## config.mk

```make
export PLATFORM = ihp-sg13g2
export DESIGN_NAME = k12a_boot_loader_flat
export DESIGN_NICKNAME = d
export VERILOG_FILES = /design/src/rtl/k12a_boot_loader_pkg.sv /design/src/rtl/k12a_boot_loader_if.sv /design/src/rtl/k12a_uart_rx.sv /design/src/rtl/k12a_boot_loader.sv /design/src/flat_wrapper.sv
export SDC_FILE = /design/constraint.sdc
export NUM_CORES = 1
export LEC_CHECK = 0
export BUFFER_PORTS_ARGS = -buffer_cell sg13g2_buf_2
export CAP_MARGIN = 25
export CORE_ASPECT_RATIO = 0.75
export CORE_MARGIN = 20
export CORE_UTILIZATION = 37
export DETAILED_ROUTE_END_ITERATION = 7
export PLACE_DENSITY = 0.51
export SETUP_SLACK_MARGIN = 0.02
export SLEW_MARGIN = 20
export SYNTH_ARGS = -nofsm -noshare
export SYNTH_HDL_FRONTEND = slang
export SYNTH_HIERARCHICAL = 1
export SYNTH_SLANG_ARGS = --single-unit
```

## constraint.sdc

```tcl
create_clock -name cpu_clock -period 3.4 [get_ports cpu_clock]
set_clock_uncertainty 0.05 [all_clocks]
set_input_delay 0.68 -clock cpu_clock [delete_from_list [all_inputs] [get_ports cpu_clock]]
set_output_delay 0.68 -clock cpu_clock [all_outputs]
set_load 0.02 [all_outputs]
```

## src/rtl/k12a_boot_loader_pkg.sv

```systemverilog
// ============================================================================
// Module   : k12a_boot_loader_pkg
// Purpose  : Shared types and constants for the k12a serial boot loader.
// Revision : 1.0 - initial release
// ============================================================================
`default_nettype none

package k12a_boot_loader_pkg;

  localparam logic [7:0] LOADER_SYNC_BYTE = 8'hA5;

  typedef enum logic [2:0] {
    ST_IDLE   = 3'd0,
    ST_LEN_HI = 3'd1,
    ST_LEN_LO = 3'd2,
    ST_DATA   = 3'd3,
    ST_CSUM   = 3'd4,
    ST_ERROR  = 3'd5
  } loader_state_t;

  typedef enum logic [1:0] {
    RX_IDLE  = 2'd0,
    RX_START = 2'd1,
    RX_DATA  = 2'd2,
    RX_STOP  = 2'd3
  } rx_state_t;

endpackage

`default_nettype wire

```

## src/rtl/k12a_boot_loader_if.sv

```systemverilog
// ============================================================================
// Module   : k12a_boot_loader_if
// Purpose  : Serial input, memory write port and core-control outputs of the loader.
// Revision : 1.0 - initial release
// ============================================================================
`default_nettype none

interface k12a_boot_loader_if;
  logic        uart_rx;
  logic [15:0] mem_addr;
  logic [7:0]  mem_data;
  logic        mem_write;
  logic        cpu_reset_n;
  logic        busy;
  logic        load_done;
  logic        load_error;

  modport master (
    input  uart_rx,
    output mem_addr, mem_data, mem_write, cpu_reset_n, busy, load_done, load_error
  );

  modport slave (
    output uart_rx,
    input  mem_addr, mem_data, mem_write, cpu_reset_n, busy, load_done, load_error
  );
endinterface

`default_nettype wire

```

## src/rtl/k12a_uart_rx.sv

```systemverilog
// ============================================================================
// Module   : k12a_uart_rx
// Purpose  : 8N1 UART receiver with 2-flop synchroniser and centre sampling.
// Revision : 1.0 - initial release
// ============================================================================
`default_nettype none

module k12a_uart_rx
  import k12a_boot_loader_pkg::*;
#(
  parameter int CLKS_PER_BIT = 104
) (
  input  logic       cpu_clock,
  input  logic       reset,
  input  logic       uart_rx,
  output logic [7:0] byte_data,
  output logic       byte_valid,
  output logic       framing_err
);

  localparam int             CW   = $clog2(CLKS_PER_BIT);
  localparam logic [CW-1:0]  HALF = CW'(CLKS_PER_BIT / 2 - 1);
  localparam logic [CW-1:0]  FULL = CW'(CLKS_PER_BIT - 1);

  logic          r_meta, r_sync, r_prev;
  rx_state_t     r_state, w_state;
  logic [CW-1:0] r_cnt, w_cnt;
  logic [2:0]    r_bits, w_bits;
  logic [7:0]    r_shift, w_shift;
  logic          r_valid, w_valid;
  logic          r_ferr, w_ferr;

  always_ff @(posedge cpu_clock) begin
    if (reset) begin
      r_meta  <= 1'b1;
      r_sync  <= 1'b1;
      r_prev  <= 1'b1;
      r_state <= RX_IDLE;
      r_cnt   <= '0;
      r_bits  <= '0;
      r_shift <= '0;
      r_valid <= 1'b0;
      r_ferr  <= 1'b0;
    end else begin
      r_meta  <= uart_rx;
      r_sync  <= r_meta;
      r_prev  <= r_sync;
      r_state <= w_state;
      r_cnt   <= w_cnt;
      r_bits  <= w_bits;
      r_shift <= w_shift;
      r_valid <= w_valid;
      r_ferr  <= w_ferr;
    end
  end

  always_comb begin
    w_state = r_state;
    w_cnt   = r_cnt;
    w_bits  = r_bits;
    w_shift = r_shift;
    w_valid = 1'b0;
    w_ferr  = 1'b0;
    case (r_state)
      RX_IDLE: begin
        if (r_prev && !r_sync) begin
          w_state = RX_START;
          w_cnt   = '0;
        end
      end
      RX_START: begin
        // Glitches shorter than half a bit fall back to hunting.
        if (r_cnt == HALF) begin
          w_cnt   = '0;
          w_bits  = '0;
          w_state = r_sync ? RX_IDLE : RX_DATA;
        end else begin
          w_cnt = r_cnt + 1'b1;
        end
      end
      RX_DATA: begin
        if (r_cnt == FULL) begin
          w_cnt   = '0;
          w_shift = {r_sync, r_shift[7:1]};
          if (r_bits == 3'd7) w_state = RX_STOP;
          else                w_bits  = r_bits + 1'b1;
        end else begin
          w_cnt = r_cnt + 1'b1;
        end
      end
      RX_STOP: begin
        if (r_cnt == FULL) begin
          w_valid = r_sync;
          w_ferr  = !r_sync;
          w_state = RX_IDLE;
        end else begin
          w_cnt = r_cnt + 1'b1;
        end
      end
      default: w_state = RX_IDLE;
    endcase
  end

  assign byte_data   = r_shift;
  assign byte_valid  = r_valid;
  assign framing_err = r_ferr;

endmodule

`default_nettype wire

```

## src/rtl/k12a_boot_loader.sv

```systemverilog
// ============================================================================
// Module   : k12a_boot_loader
// Purpose  : Framed UART image loader; writes memory and holds the k12a core in
//            reset while loading. Optional checksum byte: K12A_LOADER_CHECKSUM_EN.
// Revision : 1.0 - initial release
// ============================================================================
`default_nettype none

module k12a_boot_loader
  import k12a_boot_loader_pkg::*;
#(
  parameter int          CLKS_PER_BIT = 104,
  parameter logic [15:0] LOAD_BASE    = 16'h0,
  parameter int          TIMEOUT_CLKS = 65535
) (
  input  logic                cpu_clock,
  input  logic                reset,
  k12a_boot_loader_if.master  bus
);

  localparam int            TW   = $clog2(TIMEOUT_CLKS + 1);
  localparam logic [TW-1:0] TLIM = TW'(TIMEOUT_CLKS - 1);

  logic [7:0] byte_data;
  logic       byte_valid, framing_err;

  k12a_uart_rx #(.CLKS_PER_BIT(CLKS_PER_BIT)) u_rx (
    .cpu_clock   (cpu_clock),
    .reset       (reset),
    .uart_rx     (bus.uart_rx),
    .byte_data   (byte_data),
    .byte_valid  (byte_valid),
    .framing_err (framing_err)
  );

  loader_state_t r_state, w_state;
  logic [15:0]   r_len, w_len, r_idx, w_idx, r_addr, w_addr;
  logic [7:0]    r_data, w_data;
  logic [TW-1:0] r_tmo, w_tmo;
  logic          r_wr, w_wr, r_busy, w_busy, r_done, w_done, r_err, w_err, r_rstn, w_rstn;
  logic          w_active, w_sync, w_last, w_finish;

`ifdef K12A_LOADER_CHECKSUM_EN
  logic [7:0] r_csum, w_csum_sum;
  assign w_csum_sum = r_csum + byte_data;

  always_ff @(posedge cpu_clock) begin
    if (reset || !(r_state inside {ST_DATA, ST_CSUM}))
      r_csum <= '0;
    else if (r_state == ST_DATA && byte_valid)
      r_csum <= w_csum_sum;
  end
`endif

  always_ff @(posedge cpu_clock) begin
    if (reset) begin
      r_state <= ST_IDLE;
      r_len   <= '0;
      r_idx   <= '0;
      r_addr  <= LOAD_BASE;
      r_data  <= '0;
      r_tmo   <= '0;
      r_wr    <= 1'b0;
      r_busy  <= 1'b0;
      r_done  <= 1'b0;
      r_err   <= 1'b0;
      r_rstn  <= 1'b0;
    end else begin
      r_state <= w_state;
      r_len   <= w_len;
      r_idx   <= w_idx;
      r_addr  <= w_addr;
      r_data  <= w_data;
      r_tmo   <= w_tmo;
      r_wr    <= w_wr;
      r_busy  <= w_busy;
      r_done  <= w_done;
      r_err   <= w_err;
      r_rstn  <= w_rstn;
    end
  end

  always_comb begin
    w_state  = r_state;
    w_len    = r_len;
    w_idx    = r_idx;
    w_addr   = r_addr;
    w_data   = r_data;
    w_wr     = 1'b0;
    w_busy   = r_busy;
    w_done   = r_done;
    w_err    = r_err;
    w_rstn   = r_rstn;
    w_last   = 1'b0;
    w_finish = 1'b0;
    w_active = (r_state != ST_IDLE) && (r_state != ST_ERROR);
    w_sync   = byte_valid && (byte_data == LOADER_SYNC_BYTE);
    w_tmo    = (w_active && !byte_valid) ? r_tmo + 1'b1 : '0;

    case (r_state)
      ST_IDLE, ST_ERROR: begin
        // ERROR keeps the core held; only a clean IDLE lets it run.
        if (r_state == ST_IDLE) w_rstn = 1'b1;
        if (w_sync) begin
          w_state = ST_LEN_HI;
          w_busy  = 1'b1;
          w_rstn  = 1'b0;
          w_done  = 1'b0;
          w_err   = 1'b0;
        end
      end
      ST_LEN_HI: begin
        if (byte_valid) begin
          w_len[15:8] = byte_data;
          w_state     = ST_LEN_LO;
        end
      end
      ST_LEN_LO: begin
        if (byte_valid) begin
          w_len[7:0] = byte_data;
          w_idx      = '0;
          w_state    = ST_DATA;
          w_last     = ({r_len[15:8], byte_data} == 16'h0000);
        end
      end
      ST_DATA: begin
        if (byte_valid) begin
          w_wr   = 1'b1;
          w_addr = LOAD_BASE + r_idx;
          w_data = byte_data;
          w_idx  = r_idx + 16'd1;
          w_last = (r_idx == r_len - 16'd1);
        end
      end
`ifdef K12A_LOADER_CHECKSUM_EN
      ST_CSUM: begin
        if (byte_valid) begin
          if (w_csum_sum == 8'h00) begin
            w_finish = 1'b1;
          end else begin
            w_state = ST_ERROR;
            w_busy  = 1'b0;
            w_err   = 1'b1;
          end
        end
      end
`endif
      default: w_state = ST_IDLE;
    endcase

    if (w_last) begin
`ifdef K12A_LOADER_CHECKSUM_EN
      w_state = ST_CSUM;
`else
      w_finish = 1'b1;
`endif
    end

    if (w_finish) begin
      w_state = ST_IDLE;
      w_busy  = 1'b0;
      w_done  = 1'b1;
      w_rstn  = 1'b1;
    end

    if (w_active && (framing_err || (r_tmo == TLIM && !byte_valid))) begin
      w_state = ST_ERROR;
      w_busy  = 1'b0;
      w_err   = 1'b1;
      w_rstn  = 1'b0;
    end
  end

  assign bus.mem_addr    = r_addr;
  assign bus.mem_data    = r_data;
  assign bus.mem_write   = r_wr;
  assign bus.cpu_reset_n = r_rstn;
  assign bus.busy        = r_busy;
  assign bus.load_done   = r_done;
  assign bus.load_error  = r_err;

endmodule

`default_nettype wire
```

## src/flat_wrapper.sv

```systemverilog
// flat-port wrapper written by rule: the top's interface ports become plain ports
module k12a_boot_loader_flat import k12a_boot_loader_pkg::*;
#(
  parameter int          CLKS_PER_BIT = 104,
  parameter logic [15:0] LOAD_BASE    = 16'h0,
  parameter int          TIMEOUT_CLKS = 65535
)
  (cpu_clock, reset, bus_uart_rx, bus_mem_addr, bus_mem_data, bus_mem_write, bus_cpu_reset_n, bus_busy, bus_load_done, bus_load_error);
  k12a_boot_loader_if bus_i ();
  input  logic cpu_clock;
  input  logic reset;
  input wire logic [$bits(bus_i.uart_rx)-1:0] bus_uart_rx;
  output wire logic [$bits(bus_i.mem_addr)-1:0] bus_mem_addr;
  output wire logic [$bits(bus_i.mem_data)-1:0] bus_mem_data;
  output wire logic [$bits(bus_i.mem_write)-1:0] bus_mem_write;
  output wire logic [$bits(bus_i.cpu_reset_n)-1:0] bus_cpu_reset_n;
  output wire logic [$bits(bus_i.busy)-1:0] bus_busy;
  output wire logic [$bits(bus_i.load_done)-1:0] bus_load_done;
  output wire logic [$bits(bus_i.load_error)-1:0] bus_load_error;
  assign bus_i.uart_rx = bus_uart_rx;
  assign bus_mem_addr = bus_i.mem_addr;
  assign bus_mem_data = bus_i.mem_data;
  assign bus_mem_write = bus_i.mem_write;
  assign bus_cpu_reset_n = bus_i.cpu_reset_n;
  assign bus_busy = bus_i.busy;
  assign bus_load_done = bus_i.load_done;
  assign bus_load_error = bus_i.load_error;
  k12a_boot_loader #(.CLKS_PER_BIT(CLKS_PER_BIT), .LOAD_BASE(LOAD_BASE), .TIMEOUT_CLKS(TIMEOUT_CLKS)) u_core (.cpu_clock(cpu_clock), .reset(reset), .bus(bus_i));
endmodule
```

==> flow_metrics.py <==
metrics = {
    "logic_synthesis": {
        "ys_ff_latch": 105,
        "syn-cell-area_mm2": 0.0101,
        "synth_top_area_cell": "dfrbpq_1",
        "synth_seq_area_share_pct": 51.2,
        "yosys_warnings": 5,
        "synth_flop_cell": "dfrbpq_1",
        "synth_top_cell_area_share_pct": 51.2,
        "synth_cells": 627,
        "avgSynthCellArea_um2": 16.0,
        "synth_cell_types": 36,
        "synthTopCellsByArea": "dfrbpq_1, nand2_1, a21oi_1, nor2_1, xor2_1",
    },
    "setup_path": {
        "rrSetupSlack_ns": 1.61,
        "max_stage_delay_ns": 0.33,
        "path_max_fanout": 8,
        "cp_data_required_time_ns": 3.52,
        "crit_top_cell": "buf_1",
        "cp-end-kind": "flip-flop",
        "crit_chain": "nand3b_1, buf_1, nor2_1, buf_1, buf_1, nand2_1, a21oi_1",
        "r2r_cells": 7,
        "crit_slowest_cell": "nand3b_1",
        "crit_type": "flip-flop to flip-flop",
        "cp.arrival_ns": 1.91,
        "start_kind": "flip-flop",
    },
    "cts": {
        "post_cts.repair.setup_buffers": 0,
        "clock_sinks": 105,
        "clock_path_buffers": 2,
        "cts_tree": "built",
        "cts_resized": 0,
        "insertion_delay_ns": 0.30,
        "postCtsHoldBufs": 0,
        "cts_buffers": 17,
        "clkTransAtPathRegs_ns": 0.03,
        "htree_levels": 4,
        "cts_root_buf": "buf_8",
    },
    "placed_design": {
        "dp_slack_ns": 1.55,
        "dp_hpwl_mm": 13.7,
        "port-buffer-count": 31,
        "gp_congestion": 0.473,
    },
    "drt": {
        "wl_metal3_mm": 8.73,
        "routed_wirelength_mm": 17.7,
        "wl_metal2_mm": 8.83,
        "ant_nets": 0,
        "drcViolationCount": 0,
        "first_pass_iters": 4,
        "first_iter_violations": 156,
        "metal4WireLength_um": 124,
        "vias": 4383,
        "detail_route.wl_per_cell_um": 22.7,
        "via_per_inst": 5.63,
    },
    "die": {
        "taps": 0,
        "start_util_pct": 37.8,
        "ioPinCount": 32,
        "core_area_mm2": 0.0266,
        "fp.dieH_um": 183,
        "rows": 37,
        "dieArea_mm2": 0.0421,
        "die_w_um": 230,
    },
    "sta": {
        "rsz0062_at_grt": "no",
        "tightest_slew_ns": 0.371,
        "setup_tns_ns": 0,
        "setup_viol": 0,
        "min_period_ns": 1.79,
        "max_freq_ghz": 0.558,
        "drv_fanout": 1,
        "setup_ws_ns": 1.61,
        "finalMaxSlewViolations": 0,
        "hold_viol": 0,
        "finalCritPeriodShare_pct": 52.7,
        "maxSlewHeadroom_pct": 85.2,
    },
    "cells_and_area": {
        "final_nets": 776,
        "final_layout_size_suffix_gt1_share_pct": 7.71,
        "nFillCells": 1610,
        "multi_input_area_mm2": 0.00446,
        "regArea_mm2": 0.00514,
        "area_growth_pct": 16.8,
        "diodes": 0,
    },
    "power_and_ir_drop": {
        "p_leak_nw": 975,
        "powerDensity_mw_per_mm2": 237,
        "irDropWorstVdd_uv": 5430,
    },
    "worst_hold_path": {
        "worstHoldPathCells": 1,
        "worst_hold_path_type": "flip-flop to flip-flop",
    },
    "outcome": {
        "violations": "max-fanout violations",
        "status": "finished with violations",
    },
    "global_routing": {
        "grtUsageTotal_pct": 5.93,
        "grt_first_pass_wirelength_mm": 28.9,
        "grt_pass1_vias": 4667,
        "antenna_found_initial": 0,
        "gr-total-overflow": 0,
        "grt_max_degree": 17,
    },
    "job": {
        "maxCapViolations": 0,
    },
}
## cell usage in the layout, fill, tap and decap left out, types with 9 or more instances in the layout
cell / n
nand3_1: 15
o21ai_1: 23
nand2_1: 125
a21oi_1: 70
nor4_1: 10
xor2_1: 28
buf_1: 34
tiehi: 105
nand2b_1: 11
nor3_1: 18
nor2b_1: 17
nand4_1: 9
buf_16: 16
inv_1: 18
buf_2: 31
nor2_1: 59
xnor2_1: 13
dfrbpq_1: 105
and2_1: 10
## final timing paths
kind / end / start
max: u_core/bus.mem_addr[2] / u_core/u_rx/byte_valid
min: u_core/u_rx/r_sync / u_core/u_rx/r_meta
max reg2reg: u_core/bus.mem_addr[2] / u_core/u_rx/byte_valid
min reg2reg: u_core/u_rx/r_sync / u_core/u_rx/r_meta
## report_power, final
group          internal, W  switching, W
sequential         0.00167    0.00000167
clock             0.000711      0.000362
combinational   0.00000825     0.0000315
total              0.00239      0.000395
## metrics by stage
step	hold WS [ns]	area [um2]	cells	power [W]	util (%)
after global routing	0.254	11700	778	0.00287	44.2
after floorplan	0.213	10800	730	0.00172	-
after CTS	0.232	11700	778	0.00282	44.2
after detailed placement	0.221	11000	754	0.00173	41.2
final	0.232	11700	778	0.00279	44.2
after global placement	0.220	11000	754	0.00173	41.2
## critical path: cells and delay by family, from the launching register on
| kind | cells | cell delay, ns |
|---|---|---|
| buffers and inverters | 3 | 0.62 |
| AND/OR/NAND/NOR | 3 | 0.65 |
| AO/OA/AOI/OAI | 1 | 0.08 |
| flip-flops | 1 | 0.27 |
## cells in the mapped netlist (2+ instances only)
master and count:
nand2b_1 11, nor4_1 10, nand3_1 15, a21o_1 5
tiehi 2, xor2_1 28, buf_4 6, and2_1 10
nor3_2 3, or2_1 5, or3_1 5, nand2_1 125
a221oi_1 4, nor2b_1 17, or4_1 6, and4_1 3
nand3b_1 6, a21oi_1 70, dfrbpq_1 105, a22oi_1 5
mux2_1 5, inv_1 11, and3_1 4, buf_2 2
nor2_1 59, buf_1 31, nor4_2 4, a21oi_2 2
o21ai_1 23, buf_8 2, xnor2_1 13, nand4_1 9
nor3_1 18
## state kept, by name, indices dropped and copies added, names as in the netlist
signal and cells:
u_core/r_len 16, u_core/bus.mem_write 1, u_core/r_idx 16, u_core/u_rx/byte_valid 1, u_core/r_state 3, u_core/u_rx/r_prev 1
u_core/u_rx/byte_data 8, u_core/bus.mem_data 8, u_core/bus.cpu_reset_n 1, u_core/bus.load_done 1, u_core/u_rx/r_state 2, u_core/r_tmo 16
u_core/bus.mem_addr 16, u_core/u_rx/r_cnt 7, u_core/u_rx/framing_err 1, u_core/bus.busy 1, u_core/u_rx/r_bits 3, u_core/u_rx/r_sync 1
u_core/u_rx/r_meta 1, u_core/bus.load_error 1
## cells by family after synthesis
kind of cell | Yosys count | synth area share [%]
flops | 105 | 51.2
buf+inv | 52 | 4.35
mux | 5 | 0.902
xor+xnor | 41 | 5.92
other cells | 2 | 0.144
compound gates | 109 | 10.4
simple gates | 313 | 27.1
## area by class of cell
type / instances / area share, %
sequential: 105 / 43.8
multi-input combinational: 468 / 38.0
tie: 105 / 6.49
clock buffer: 17 / 6.38
timing repair buffer: 65 / 4.50
inverter: 11 / 0.510
clock inverter: 7 / 0.325
## layer usage
layer	GRT usage (%)	vias up	part of all wire, %
Metal5	0	-	0
Metal4	0	0	0.70
Metal3	10.9	26	49
Metal2	13.0	1973	50
Metal1	-	2384	-
No activity file was read; power rests on OpenSTA's default activity.
